### src/rtl/noc_pkg.sv
// Router-wide constants: port/VC counts, index widths, port names.
// Shared by the VC allocator and its round-robin arbiter.
package noc_pkg;
  localparam int PORT_NUM  = 5;
  localparam int VC_NUM    = 2;
  localparam int PORT_SIZE = $clog2(PORT_NUM);
  localparam int VC_SIZE   = (VC_NUM > 1) ? $clog2(VC_NUM) : 1;

  typedef enum logic [PORT_SIZE-1:0] {
    LOCAL,
    NORTH,
    SOUTH,
    WEST,
    EAST
  } port_e;
endpackage

### src/rtl/rr_arbiter.sv
// Round-robin arbiter: first request at/after ptr wins, wrapping.
// Ports: clk, rst (async low), req_i, en_i (advance) -> gnt_o, valid_o.
module rr_arbiter #(
  parameter int N = 10
) (
  input  logic         clk,
  input  logic         rst,
  input  logic [N-1:0] req_i,
  input  logic         en_i,
  output logic [N-1:0] gnt_o,
  output logic         valid_o
);
  localparam int PW = (N > 1) ? $clog2(N) : 1;

  logic [PW-1:0] ptr_q;
  logic [PW-1:0] ptr_d;
  logic [PW-1:0] widx;
  logic          found;

  always_comb begin
    int j;
    j     = 0;
    found = 1'b0;
    widx  = '0;
    for (int i = 0; i < N; i++) begin
      j = int'(ptr_q) + i;
      if (j >= N) j = j - N;
      if (!found && req_i[j]) begin
        found = 1'b1;
        widx  = PW'(j);
      end
    end
  end

  assign valid_o = found;
  assign gnt_o   = found ? (N'(1) << widx) : '0;

  always_comb begin
    ptr_d = ptr_q;
    if (en_i && found) begin
      ptr_d = (int'(widx) == N - 1) ? '0 : widx + PW'(1);
    end
  end

  always_ff @(posedge clk or negedge rst) begin
    if (!rst) ptr_q <= '0;
    else      ptr_q <= ptr_d;
  end
endmodule

### src/rtl/vc_allocator.sv
// Downstream VC allocator: one RR arbiter per output port, lowest free VC.
// Ports: request_i/out_port_i in, release_i frees, grant_o/downstream_vc_o/vc_busy_o out.
module vc_allocator
  import noc_pkg::*;
(
  input  logic                                         clk,
  input  logic                                         rst,
  input  logic [PORT_NUM-1:0][VC_NUM-1:0]                request_i,
  input  logic [PORT_NUM-1:0][VC_NUM-1:0][PORT_SIZE-1:0] out_port_i,
  input  logic [PORT_NUM-1:0][VC_NUM-1:0]                release_i,
  output logic [PORT_NUM-1:0][VC_NUM-1:0]                grant_o,
  output logic [PORT_NUM-1:0][VC_NUM-1:0][VC_SIZE-1:0]   downstream_vc_o,
  output logic [PORT_NUM-1:0][VC_NUM-1:0]                vc_busy_o
);
  localparam int N = PORT_NUM * VC_NUM;

  logic [PORT_NUM-1:0][VC_NUM-1:0]              grant_q, grant_d;
  logic [PORT_NUM-1:0][VC_NUM-1:0][VC_SIZE-1:0] dvc_q, dvc_d;
  logic [PORT_NUM-1:0][VC_NUM-1:0]              busy_q, busy_d;

  logic [PORT_NUM-1:0][N-1:0]       cand;
  logic [PORT_NUM-1:0][N-1:0]       arb_gnt;
  logic [PORT_NUM-1:0]              arb_valid;
  logic [PORT_NUM-1:0]              free_any;
  logic [PORT_NUM-1:0]              en;
  logic [PORT_NUM-1:0][VC_SIZE-1:0] free_vc;

  // Grant mask: requester only sees its grant a cycle late.
  always_comb begin
    cand = '0;
    for (int p = 0; p < PORT_NUM; p++) begin
      for (int u = 0; u < PORT_NUM; u++) begin
        for (int v = 0; v < VC_NUM; v++) begin
          cand[p][u*VC_NUM+v] = request_i[u][v] & ~grant_q[u][v]
                              & (out_port_i[u][v] == PORT_SIZE'(p));
        end
      end
    end
  end

  always_comb begin
    free_any = '0;
    free_vc  = '0;
    en       = '0;
    for (int p = 0; p < PORT_NUM; p++) begin
      free_any[p] = ~&busy_q[p];
      for (int v = VC_NUM - 1; v >= 0; v--) begin
        if (!busy_q[p][v]) free_vc[p] = VC_SIZE'(v);
      end
      en[p] = arb_valid[p] & free_any[p];
    end
  end

  for (genvar p = 0; p < PORT_NUM; p++) begin : g_arb
    rr_arbiter #(.N(N)) u_arb (
      .clk     (clk),
      .rst     (rst),
      .req_i   (cand[p]),
      .en_i    (free_any[p]),
      .gnt_o   (arb_gnt[p]),
      .valid_o (arb_valid[p])
    );
  end

  always_comb begin
    grant_d = '0;
    dvc_d   = dvc_q;
    busy_d  = busy_q & ~release_i;
    for (int p = 0; p < PORT_NUM; p++) begin
      if (en[p]) begin
        busy_d[p][free_vc[p]] = 1'b1;
        for (int u = 0; u < PORT_NUM; u++) begin
          for (int v = 0; v < VC_NUM; v++) begin
            if (arb_gnt[p][u*VC_NUM+v]) begin
              grant_d[u][v] = 1'b1;
              dvc_d[u][v]   = free_vc[p];
            end
          end
        end
      end
    end
  end

  always_ff @(posedge clk or negedge rst) begin
    if (!rst) begin
      grant_q <= '0;
      dvc_q   <= '0;
      busy_q  <= '0;
    end else begin
      grant_q <= grant_d;
      dvc_q   <= dvc_d;
      busy_q  <= busy_d;
    end
  end

  assign grant_o         = grant_q;
  assign downstream_vc_o = dvc_q;
  assign vc_busy_o       = busy_q;
endmodule

### config.mk
export PLATFORM = asap7
export DESIGN_NAME = vc_allocator
export DESIGN_NICKNAME = d
export VERILOG_FILES = /design/src/rtl/noc_pkg.sv /design/src/rtl/rr_arbiter.sv /design/src/rtl/vc_allocator.sv
export SDC_FILE = /design/constraint.sdc
export NUM_CORES = 1
export LEC_CHECK = 0
export BUFFER_PORTS_ARGS = -buffer_cell BUFx4_ASAP7_75t_R
export CORE_MARGIN = 1.2
export CORE_UTILIZATION = 41
export CORNER = BC
export DETAILED_ROUTE_END_ITERATION = 6
export PLACE_DENSITY_LB_ADDON = 0.12
export SYNTH_ARGS = -nofsm -noshare
export SYNTH_HDL_FRONTEND = slang
export SYNTH_HIERARCHICAL = 1
export SYNTH_MINIMUM_KEEP_SIZE = 0
export SYNTH_SLANG_ARGS = --single-unit
### constraint.sdc
# times in ps, capacitances in fF
create_clock -name clk -period 410 [get_ports clk]
set_clock_uncertainty 20 [all_clocks]
set_input_delay 20.5 -clock clk [delete_from_list [all_inputs] [get_ports clk]]
set_output_delay 20.5 -clock clk [all_outputs]
set_load 3 [all_outputs]
Yosys cells after proc, flatten, opt, wreduce, memory -nomap -nowiden:

Cells that the tools add are included.

* register bits after elaboration: 50
* output and inout port bits: 30
* word-level logic and storage cells: 932

* add/sub/neg operators: 100
* $lt $le $gt $ge: 110
* equality and inequality tests: 45
* shifts and indexed selects: 5
* muxes and demuxes: 445
* bitwise operators: 82
* reduce and logical (&&, ||, !) cells: 120

Operators by type and width (count)
* $lt A32 B6 Y1 const B: 50
* $mux W32: 50
* $ge A32 B5 Y1 const B: 45
* $sub A32 B5 Y32 const B: 45
* $mux W1: 265
* $mux W4: 55
* $bmux W1 S4: 50
* $mux W10: 15
* $add A4 B3 Y5 const B: 20
* $and A1 B1 Y1: 65
* $eq A3 B2 Y1 const B: 20
* $logic_and A1 B1 Y1: 55
* $add A4 B2 Y5 const B: 10
* $add A4 B4 Y5 const B: 10
* $logic_not A1 Y1: 50
* $shl A1 B4 Y10 const A: 5
* $eq A3 B1 Y1 const B: 10
* $eq A3 B3 Y1 const B: 10
* $logic_not A3 Y1: 10
* $add A4 B1 Y5 const B: 5
* $sub A4 B4 Y5 const B: 5
* $add A4 B1 Y4 const B: 5
* $eq A4 B4 Y1 const B: 5
* $ge A4 B4 Y1 const B: 5
* 9 further kinds: 42

Logic depth before layout (Yosys ltp):

Gate-level depths: netlist of run 1.

* depth in word-level cells: 46
* gate-level depth with buffers: 20

Cells and area by module:

The synthesis of run 1 kept the hierarchy.

Modules (own cells, without submodules)
* rr_arbiter: instances 5, cells an instance 324, area an instance 35.488 µm²
* vc_allocator: instances 1, cells an instance 354, area an instance 40.197 µm²

Worst setup path after synthesis of run 1:

No wires, ideal clock.

* path type: reg2reg
* start: register grant_q, in the netlist grant_o[4]
* end: register dvc_q, in the netlist downstream_vc_o[1]
* data arrival time: 411.3 ps
* data required time: 384.3 ps
* path slack: -27.1 ps
* stages on the path, launching flop included: 20
* period minus slack after synthesis: 437.1 ps
* path through: DFFASRHQNx1 AND3x1 AND2x2 AND2x2 AO21x1 AO32x1 OA211x2 NOR2x1 AND4x2 BUFx6f AND4x1 AO21x1 AO221x1 BUFx6f NOR2x1 AND2x2 AND3x1 OA22x2 OA211x2 AO221x1

RTL lines
* start: declaration: line vc_allocator.sv:17 `logic [PORT_NUM-1:0][VC_NUM-1:0] grant_q, grant_d;`
* start signal: assignment: line vc_allocator.sv:90 `grant_q <= grant_d;`
* end signal: assignment: line vc_allocator.sv:91 `dvc_q <= dvc_d;`
* end: declaration: line vc_allocator.sv:18 `logic [PORT_NUM-1:0][VC_NUM-1:0][VC_SIZE-1:0] dvc_q, dvc_d;`

==> results.toml, run 1 <==
[outcome]
status = "finished with violations"
violations = "negative setup slack"

[layout]
drive_gt1_share_pct = 55.4
final_cell_area_sq_um = 293
fin_nets = 2722
syn_to_final_growth_pct = 34.8
finalNonFillerCells = 2838
num_antenna_cells = 0

[setup_path]
reg2regPathDepth = 19
critPathTopFamily = "compound AO/OA/AOI/OAI gates"
worstPathRequired_ps = 428
r2r_end = "downstream_vc_o[3]"
cp_num_buf_inv = 4
cp-start-kind = "flip-flop"
ff2ff_setup_slack_ps = -39
cp_slowest_cell = "DFFASRHQNx1"
slowest_delay_ps = 49
endpoint_kind = "flip-flop"
crit_chain = "AND3x4, AND3x2, BUFx3, AO21x2, AO21x1, OA21x2, OAI21x1, BUFx3, AND5x2, AO32x1, OR4x1, AO221x1, BUFx6f, BUFx6f, NAND2x1, NOR2x1, AO32x1, AO22x1, AO21x1"
r2r-start = "grant_o[3]"
critical_path_class = "flip-flop to flip-flop"
crit_arrival_ps = 468
crit_fanout = 8

[clocking]
htree_levels = 2
path_clk_slew_ps = 16
cts_buffers = 5
cts_num_sinks = 50
cts-root-buf = "BUFx8"
clock_latency_ps = 42
cts_tree = "built"
cts_max_path_buffers = 2

[global_route]
grt_start_max_net_pins = 51
gr-usage-m2_pct = 30.5
m3_usage_pct = 29.1
grt_pass1_vias = 20426
grt_pass1_wl_mm = 11.2
m4_usage_pct = 3.13
overflow = 0
top_usage_layer = "M2"
grt.total_usage_pct = 13.6

[sta]
setup_ws_ps = -39.4
max_freq_mhz = 2230
rsz0062_at_grt = "yes"
final_max_slew_viol_count = 0
tightest_slew_ps = 197
setup_tns_ps = -599
setup_viol = 25
max_slew_margin_pct = 38.4
period_share_pct = 110
hold_violations = 0
period_needed_ps = 449

[synth]
ys_types = 47
yosysTopAreaCellShare_pct = 8.71
synth_seq_cells = 50
synth.yosys.warnings = 37
yosys-top-cells-area = "DFFASRHQNx1 (8.7%), AND2x2 (8.3%), AO21x1 (7.0%)"
ys_seq_area_share_pct = 8.71
synth_top_area_cell = "DFFASRHQNx1"
syn_area_sq_um = 218
synthCells = 1974
yosys.cell_count.top_type = "AND2x2"
syn_area_per_cell_sq_um = 0.110
synthArstFlopShare_pct = 100
synth_common_cells = "AND2x2 (206), AO21x1 (175), AND3x1 (169), NAND2x1 (126), INVx1 (106)"
synthFlopType = "DFFASRHQNx1"

[worst_hold_path]
holdPathEnd = "vc_busy_o[4]"
worstHoldPathCells = 5
holdCritPathClass = "primary input to flip-flop"
hp-start = "release_i[4]"

[detailed_routing]
drt_iter0_drc = 551
postRouteAntennaNets = 0
via_per_inst = 8.26
drc_errors = 0
num_vias = 23440
firstDrtPassIters = 5
wire_per_inst_microns = 2.66
wirelength_mm = 7.55

[place]
place_area_sq_um = 279
port_buffers = 81
dp_slack_ps = -45.4
gp_congestion = 0.632
hpwl_mm = 6.22
place_inst = 2753

[floorplanning]
die_h_microns = 25.4
boundaryPins = 82
coreArea_sq_um = 521
start_util_pct = 41.8
fp.dieW_microns = 25.4
die_area_sq_um = 647
rows = 84

[run]
cap_violations = 0
## how the worst max path moves through the flow
stage | startpoint | end | slack, ps | depth (start not counted)
after floorplan | grant_o[7] | downstream_vc_o[0] | -26 | 18
after global placement | out_port_i[8] | downstream_vc_o[0] | -46 | 20
after detailed placement | grant_o[4] | downstream_vc_o[0] | -45 | 17
after CTS | grant_o[0] | downstream_vc_o[3] | -29 | 20
after global routing | grant_o[3] | downstream_vc_o[0] | -42 | 19
final | grant_o[3] | downstream_vc_o[3] | -39 | 19
## metal layers
metal / wire length (microns) / part of all wire [%]
M2: 2650 / 35
M3: 3820 / 51
M4: 891 / 12
M5: 189 / 2.5
M6: 0 / 0
M7: 0 / 0
## placed cells by master, fill, tap and decap left out, drive strengths merged
master	count
AND2	212
AND3	179
AND4	76
AND5	15
AO21	175
AO211	10
AO22	23
AO221	47
AO222	8
AO31	10
AO32	65
AO33	5
AOI21	54
AOI211	26
AOI22	30
AOI221	15
BUF	789
DFFASRHQN	50
INV	122
MAJ	10
NAND2	126
NAND3	10
NOR2	103
NOR3	10
OA21	91
OA211	57
OA22	7
OA222	5
OA31	25
OAI21	40
OR2	57
OR3	73
OR4	50
OR5	10
TIEHI	50
XNOR2	25
XOR2	10
## kinds of logic after synthesis
| kind of cell | Yosys count | share of synthesized area (%) |
|---|---|---|
| fa+ha+maj | 10 | 0.603 |
| compound gates | 692 | 39.4 |
| simple gates | 916 | 39.2 |
| flops | 50 | 8.71 |
| buf+inv | 265 | 9.39 |
| xor+xnor | 35 | 2.58 |
| other cells | 6 | 0.121 |
## state kept, by name, summed over array words and instances, names as in the netlist
signal and cells:
grant_o 10, vc_busy_o 10, downstream_vc_o 10, g_arb.u_arb/ptr_q 20
## per-stage QoR
step,hold WS [ps],utilization [%]
2_1_floorplan,-16.4,-
3_3_place_gp,20.6,53.5
3_5_place_dp,20.5,53.5
4_1_cts,0.490,55.6
5_1_grt,2.09,56.4
6_report,2.63,56.4
## layout make-up
class | count | area (sq um)
Clock buffer | 6 | 1.05
Clock inverter | 1 | 0.0729
Fill cell | 2883 | 227
Inverter | 121 | 5.79
Multi-Input combinational cell | 1659 | 185
Sequential cell | 50 | 19.0
Tap cell | 168 | 4.90
Tie cell | 50 | 2.19
Timing Repair Buffer | 783 | 75.2
## what timing repair did
item / CTS / global route
endpoints found under the setup margin: 30 / 32
setup buffers: 35 / 14
gates resized for setup: 107 / 43
pin swaps: 88 / 54
endpoints found under the hold margin: 60 / 0
cloned: 6 / 0
hold buffers: 26 / 0
## worst min-delay path, cell delays in order
cell	delay, ps
BUFx2	10
BUFx4	16
BUFx2	12
NOR2x1	5
AO21x1	12
Power of run 1 is left out: the tool's default activity adds up to more than one toggle a clock period on the data nets, which glitch-free logic cannot reach.
==> run 2: changes to the inputs <==
--- a/config.mk
+++ b/config.mk
@@ -6,11 +6,11 @@
 export NUM_CORES = 1
 export LEC_CHECK = 0
 export BUFFER_PORTS_ARGS = -buffer_cell BUFx4_ASAP7_75t_R
+export CAP_MARGIN = 15
 export CORE_MARGIN = 1.2
 export CORE_UTILIZATION = 41
 export CORNER = BC
 export DETAILED_ROUTE_END_ITERATION = 6
-export PLACE_DENSITY_LB_ADDON = 0.12
 export SYNTH_ARGS = -nofsm -noshare
 export SYNTH_HDL_FRONTEND = slang
 export SYNTH_HIERARCHICAL = 1
==> run 2 against run 1 <==
  * The flow still finishes with violations (negative setup slack)
  * Utilization decreased by 0.067 points
  * Die area unchanged
  * Critical endpoint is now downstream_vc_o[0]
  * Clock-buffer cell count unchanged
  * Register-to-register slack got worse by 2 ps
  * Routed wire length decreased by 3.3%
==> results.toml, run 2 (synthesis gave the netlist of run 1 again) <==
[layout]
fin_nets = 2722
final_common_cell = "BUFx3"
largest-register = "g_arb.u_arb/ptr_q"
syn_to_final_growth_pct = 34.7
final_cell_mix = "BUFx3 (590), AND2x2 (183), AO21x1 (146)"
drive_gt1_share_pct = 55.3
largest_register_ffs = 20
num_antenna_cells = 0

[setup_path]
critical_path_class = "flip-flop to flip-flop"
crit_chain = "AND3x1, AND2x2, AND2x2, AOI21x1, OA211x2, AO21x1, AO221x2, AND4x2, BUFx3, AND2x2, AO33x2, OR3x2, NOR2x1, AND3x2, AND3x1, OA22x2, OA211x2, AO221x1"
critPathTopFamily = "simple AND/OR/NAND/NOR gates"
endpoint_kind = "flip-flop"
cp_num_buf_inv = 1
r2r-start = "grant_o[7]"
slowest_delay_ps = 44
reg2regPathDepth = 18
worstPathRequired_ps = 417
r2r_end = "downstream_vc_o[0]"
ff2ff_setup_slack_ps = -42
crit_arrival_ps = 458
path_depth = 18
crit_fanout = 7
cp_common_cell = "AND2x2"
cp-start-kind = "flip-flop"
cp_slowest_cell = "DFFASRHQNx1"

[sta]
final_max_slew_viol_count = 0
setup_viol = 26
setup_ws_ps = -41.6
max_freq_mhz = 2210
tightest_slew_ps = 193
period_share_pct = 110
max_slew_margin_pct = 39.7
period_needed_ps = 452
hold_violations = 0
setup_tns_ps = -748
rsz0062_at_grt = "yes"

[floorplanning]
boundaryPins = 82
die_area_sq_um = 647
fp.dieW_microns = 25.4
start_util_pct = 41.8
die_h_microns = 25.4
rows = 84
coreArea_sq_um = 521

[worst_hold_path]
hp-start = "release_i[7]"
holdCritPathClass = "primary input to flip-flop"
holdPathEnd = "vc_busy_o[7]"
worstHoldPathCells = 5

[detailed_routing]
postRouteAntennaNets = 0
num_vias = 23312
m3_length_mm = 3.65
drt-m2-wl_mm = 2.51
via_per_inst = 8.21
wire_per_inst_microns = 2.57
drt_iter0_drc = 641
firstDrtPassIters = 4
wirelength_mm = 7.30
dr_wl_m4_microns = 930
drc_errors = 0

[global_route]
overflow = 0
grt_pass1_wl_mm = 11.0
grt_pass1_vias = 20728
grt_start_max_net_pins = 51
grt.total_usage_pct = 13.1

[clocking]
htree_levels = 2
clock_latency_ps = 40
cts_num_sinks = 50
path_clk_slew_ps = 16
cts_max_path_buffers = 2
cts_buffers = 5
cts-root-buf = "BUFx8"
cts_tree = "built"

[run]
cap_violations = 0

[outcome]
violations = "negative setup slack"
status = "finished with violations"

[place]
port_buffers = 81
hpwl_mm = 5.91
gp_congestion = 0.651
run 2: per-stage QoR:
stage	area, sq um	utilization [%]	cells	hold WS, ps	setup slack [ps]
after global placement	277	53.1	2743	21.2	-51.7
after floorplan	220	-	2018	-16.4	-25.7
after global routing	293	56.3	2839	2.35	-49.0
final	293	56.3	2839	2.69	-41.6
after detailed placement	277	53.1	2743	20.5	-52.9
after CTS	289	55.5	2820	0.914	-37.3
run 2: area by class of cell:
cell class	instances	area [sq um]
multi-input cells	1658	185
tie cells	50	2.19
inverters	121	5.80
clock buffers	6	1.11
clock inverters	2	0.175
fillers	2804	227
flip-flops and latches	50	19.0
repair buffers	784	74.7
well taps	168	4.90
run 2: worst max path at each step:
stage,start,end,slack (ps)
floorplan,grant_o[7],downstream_vc_o[0],-26
global placement,grant_o[2],grant_o[3],-52
detailed placement,grant_o[2],grant_o[3],-53
CTS,grant_o[7],downstream_vc_o[0],-37
global route,grant_o[4],downstream_vc_o[7],-49
finish,grant_o[7],downstream_vc_o[0],-42
run 2: worst reg2reg max path, delay by kind of cell, from the launching register on:
kind / cells / stage delay, ps
flip-flops: 1 / 44
buffers and inverters: 1 / 17
AND/OR/NAND/NOR: 9 / 189
AO/OA/AOI/OAI: 8 / 168
run 2: timing repair:
action,in CTS,in global routing
gates resized for setup,123,37
pin swaps,111,64
setup buffers,37,22
hold buffers,23,0
cloned,9,0
setup endpoints to repair,31,34
endpoints found under the hold margin,60,0
run 2: layer usage:
metal  global-route usage [%]  vias up  share of wire, %
M1                          -     8789                 -
M2                       30.0    12490                34
M3                       27.6     1871                50
M4                       3.00      153                13
M5                       2.31        9               2.7
M6                          0        0             0.082
M7                          0        -                 0
Power of run 2 is left out for the same reason.
==> run 3: changes to the inputs <==
--- a/config.mk
+++ b/config.mk
@@ -13,6 +13,4 @@
 export DETAILED_ROUTE_END_ITERATION = 6
 export SYNTH_ARGS = -nofsm -noshare
 export SYNTH_HDL_FRONTEND = slang
-export SYNTH_HIERARCHICAL = 1
-export SYNTH_MINIMUM_KEEP_SIZE = 0
 export SYNTH_SLANG_ARGS = --single-unit
==> run 3 against run 2 <==
  * The run still ends with negative setup slack unresolved
  * Area after synthesis decreased by 5.3%
  * Die area decreased by 4.8%
  * Hold slack got worse by 1.0 ps
  * Global-route usage increased by 1.3 points
  * Register-to-register slack improved by 9.8 ps
  * Sequential share of layout area increased by 0.096 points
  * Routed wire length increased by 5.5%
  * Cell area decreased by 1.5%
  * Utilization increased by 2.0 points
==> results.toml, run 3 <==
[layout]
drive_gt1_share_pct = 53.8
largest_register_ffs = 20
largest-register = "g_arb.u_arb.ptr_q"
multi_input_area_sq_um = 177
ff_latch_area_sq_um = 19.0
fin_nets = 2689
syn_to_final_growth_pct = 40.2
final_common_cell = "BUFx3"
nFillCells = 2654
final_util_pct = 58.3
num_antenna_cells = 0
final_cell_mix = "BUFx3 (633), NAND2x1 (177), AND2x2 (148)"

[sta]
tightest_slew_ps = 196
period_share_pct = 108
period_needed_ps = 442
max_freq_mhz = 2260
setup_ws_ps = -31.9
hold_violations = 0
max_slew_margin_pct = 38.7
final_max_slew_viol_count = 0
setup_viol = 26
rsz0062_at_grt = "yes"

[floorplanning]
rows = 82
die_area_sq_um = 616
start_util_pct = 41.6
coreArea_sq_um = 495
fp.dieW_microns = 24.8
die_h_microns = 24.8
boundaryPins = 82

[outcome]
status = "finished with violations"
violations = "negative setup slack"

[setup_path]
endpoint_kind = "flip-flop"
crit_chain = "AND2x2, AND4x1, AO21x1, AND2x2, NOR3x1, AND5x2, AND4x1, AO222x2, AOI211x1, NOR3x2, AND2x4, AO221x1, AO32x1, OAI21x1"
crit_fanout = 8
cp-start-kind = "flip-flop"
worstPathRequired_ps = 417
crit_arrival_ps = 449
cp_slowest_cell = "DFFASRHQNx1"
slowest_delay_ps = 59
critPathTopFamily = "simple AND/OR/NAND/NOR gates"
ff2ff_setup_slack_ps = -32
cp_num_buf_inv = 0
critical_path_class = "flip-flop to flip-flop"

[detailed_routing]
m3_length_mm = 3.87
wirelength_mm = 7.70
drt-m2-wl_mm = 2.48
highest_layer = "M7"
num_vias = 23726
postRouteAntennaNets = 0
dr_wl_m4_mm = 1.14
via_per_inst = 8.47
firstDrtPassIters = 4
drt_iter0_drc = 564
drc_errors = 0
wire_per_inst_microns = 2.75

[clocking]
cts_buffers = 5
path_clk_slew_ps = 17
cts-root-buf = "BUFx8"
clock_latency_ps = 41
htree_levels = 2
cts_num_sinks = 50
cts_max_path_buffers = 2
cts_tree = "built"

[synth]
ys_seq_area_share_pct = 9.20
synth_top_area_cell = "DFFASRHQNx1"
synthCells = 1850
syn_area_per_cell_sq_um = 0.111
synth_common_cells = "NAND2x1 (185), AND2x2 (163), AND3x1 (124), AO21x1 (124), INVx1 (113)"
yosys-top-cells-area = "DFFASRHQNx1 (9.2%), NAND2x1 (7.9%), AND2x2 (6.9%)"
ys_types = 62
yosysTopAreaCellShare_pct = 9.20
synth.yosys.warnings = 1
yosys.cell_count.top_type = "NAND2x1"
synth_seq_cells = 50
synthArstFlopShare_pct = 100
synthFlopType = "DFFASRHQNx1"
syn_area_sq_um = 206

[worst_hold_path]
holdCritPathClass = "primary input to flip-flop"

[global_route]
grt.total_usage_pct = 14.3
grt_start_max_net_pins = 51
grt_pass1_wl_mm = 11.3
overflow = 0
grt_pass1_vias = 20677

[place]
gp_congestion = 0.673
hpwl_mm = 6.43
port_buffers = 81

[run]
cap_violations = 0
[run 3: changes by cell type after synthesis, moves of 11 or more]
cell     before  now
AND2x2      206  163
AND3x1      169  124
AND5x1       15   33
AO21x1      175  124
BUFx2        42   67
BUFx3        49   20
BUFx6f       43    7
NAND2x1     126  185
NOR2x1      103   92
OA22x2        7   23
OAI22x1       0   12
OR3x1        73   60
OR4x1        50   32
OR5x1        10   52
[run 3: worst paths after layout]
check                                   start                      end  depth (start not counted)
max                                grant_o[8]       downstream_vc_o[4]                         14
min                              release_i[2]             vc_busy_o[2]                          5
max reg2reg                        grant_o[8]       downstream_vc_o[4]                         14
min reg2reg                downstream_vc_o[2]       downstream_vc_o[2]                          1
max in group asynchronous                 rst  g_arb[4].u_arb.ptr_q[1]                          3
min in group asynchronous                 rst  g_arb[0].u_arb.ptr_q[3]                          3
[run 3: worst register-to-register path, stage by stage (launching register included)]
cell and delay [ps]:
DFFASRHQNx1 59, AND2x2 33, AND4x1 29, AO21x1 29, AND2x2 27, NOR3x1 15, AND5x2 33, AND4x1 22
AO222x2 33, AOI211x1 26, NOR3x2 28, AND2x4 22, AO221x1 21, AO32x1 24, OAI21x1 9
[run 3: area by class of cell]
cell class              instances  share of cell area (%)
multi-input cells            1572                    61.2
repair buffers                835                    27.4
flip-flops and latches         50                    6.56
inverters                     123                    2.00
well taps                     164                    1.66
tie cells                      50                   0.757
clock buffers                   6                   0.328
clock inverters                 2                  0.0707
[run 3: stage by stage]
stage          setup slack, ps  TNS, ps  instance area, sq um  hold slack [ps]  cells
2_1_floorplan            -25.7     -149                   209            -16.4   1899
3_3_place_gp             -32.5     -433                   273             11.8   2692
3_5_place_dp             -32.9     -468                   273             12.0   2692
4_1_cts                  -28.2     -353                   282             1.75   2757
5_1_grt                  -38.4     -617                   289             2.09   2802
6_report                 -31.9     -462                   289             1.68   2802
[run 3: what timing repair did]
action                                 in CTS  in global routing
endpoints found under the hold margin      60                  0
hold buffers                               26                  0
gates cloned                                1                  3
pin swaps                                  86                122
setup buffers                              31                 42
setup endpoints to repair                  30                 33
resized for setup                          50                 65
[run 3: kinds of logic after synthesis]
family          count (synthesis)  share of synthesized area (%)
buf+inv                       227                           7.08
other cells                     1                         0.0212
simple gates                  924                           43.4
compound gates                616                           37.8
xor+xnor                       30                           2.34
flops                          50                           9.20
fa+ha+maj                       2                          0.127
[run 3: layer usage]
layer,vias to the layer above,GRT usage [%]
M1,8605,-
M2,12805,32.0
M3,2114,31.0
M4,178,3.64
M5,22,2.15
M6,2,0.0100
M7,-,0.0182
Power of run 3 is left out for the same reason.
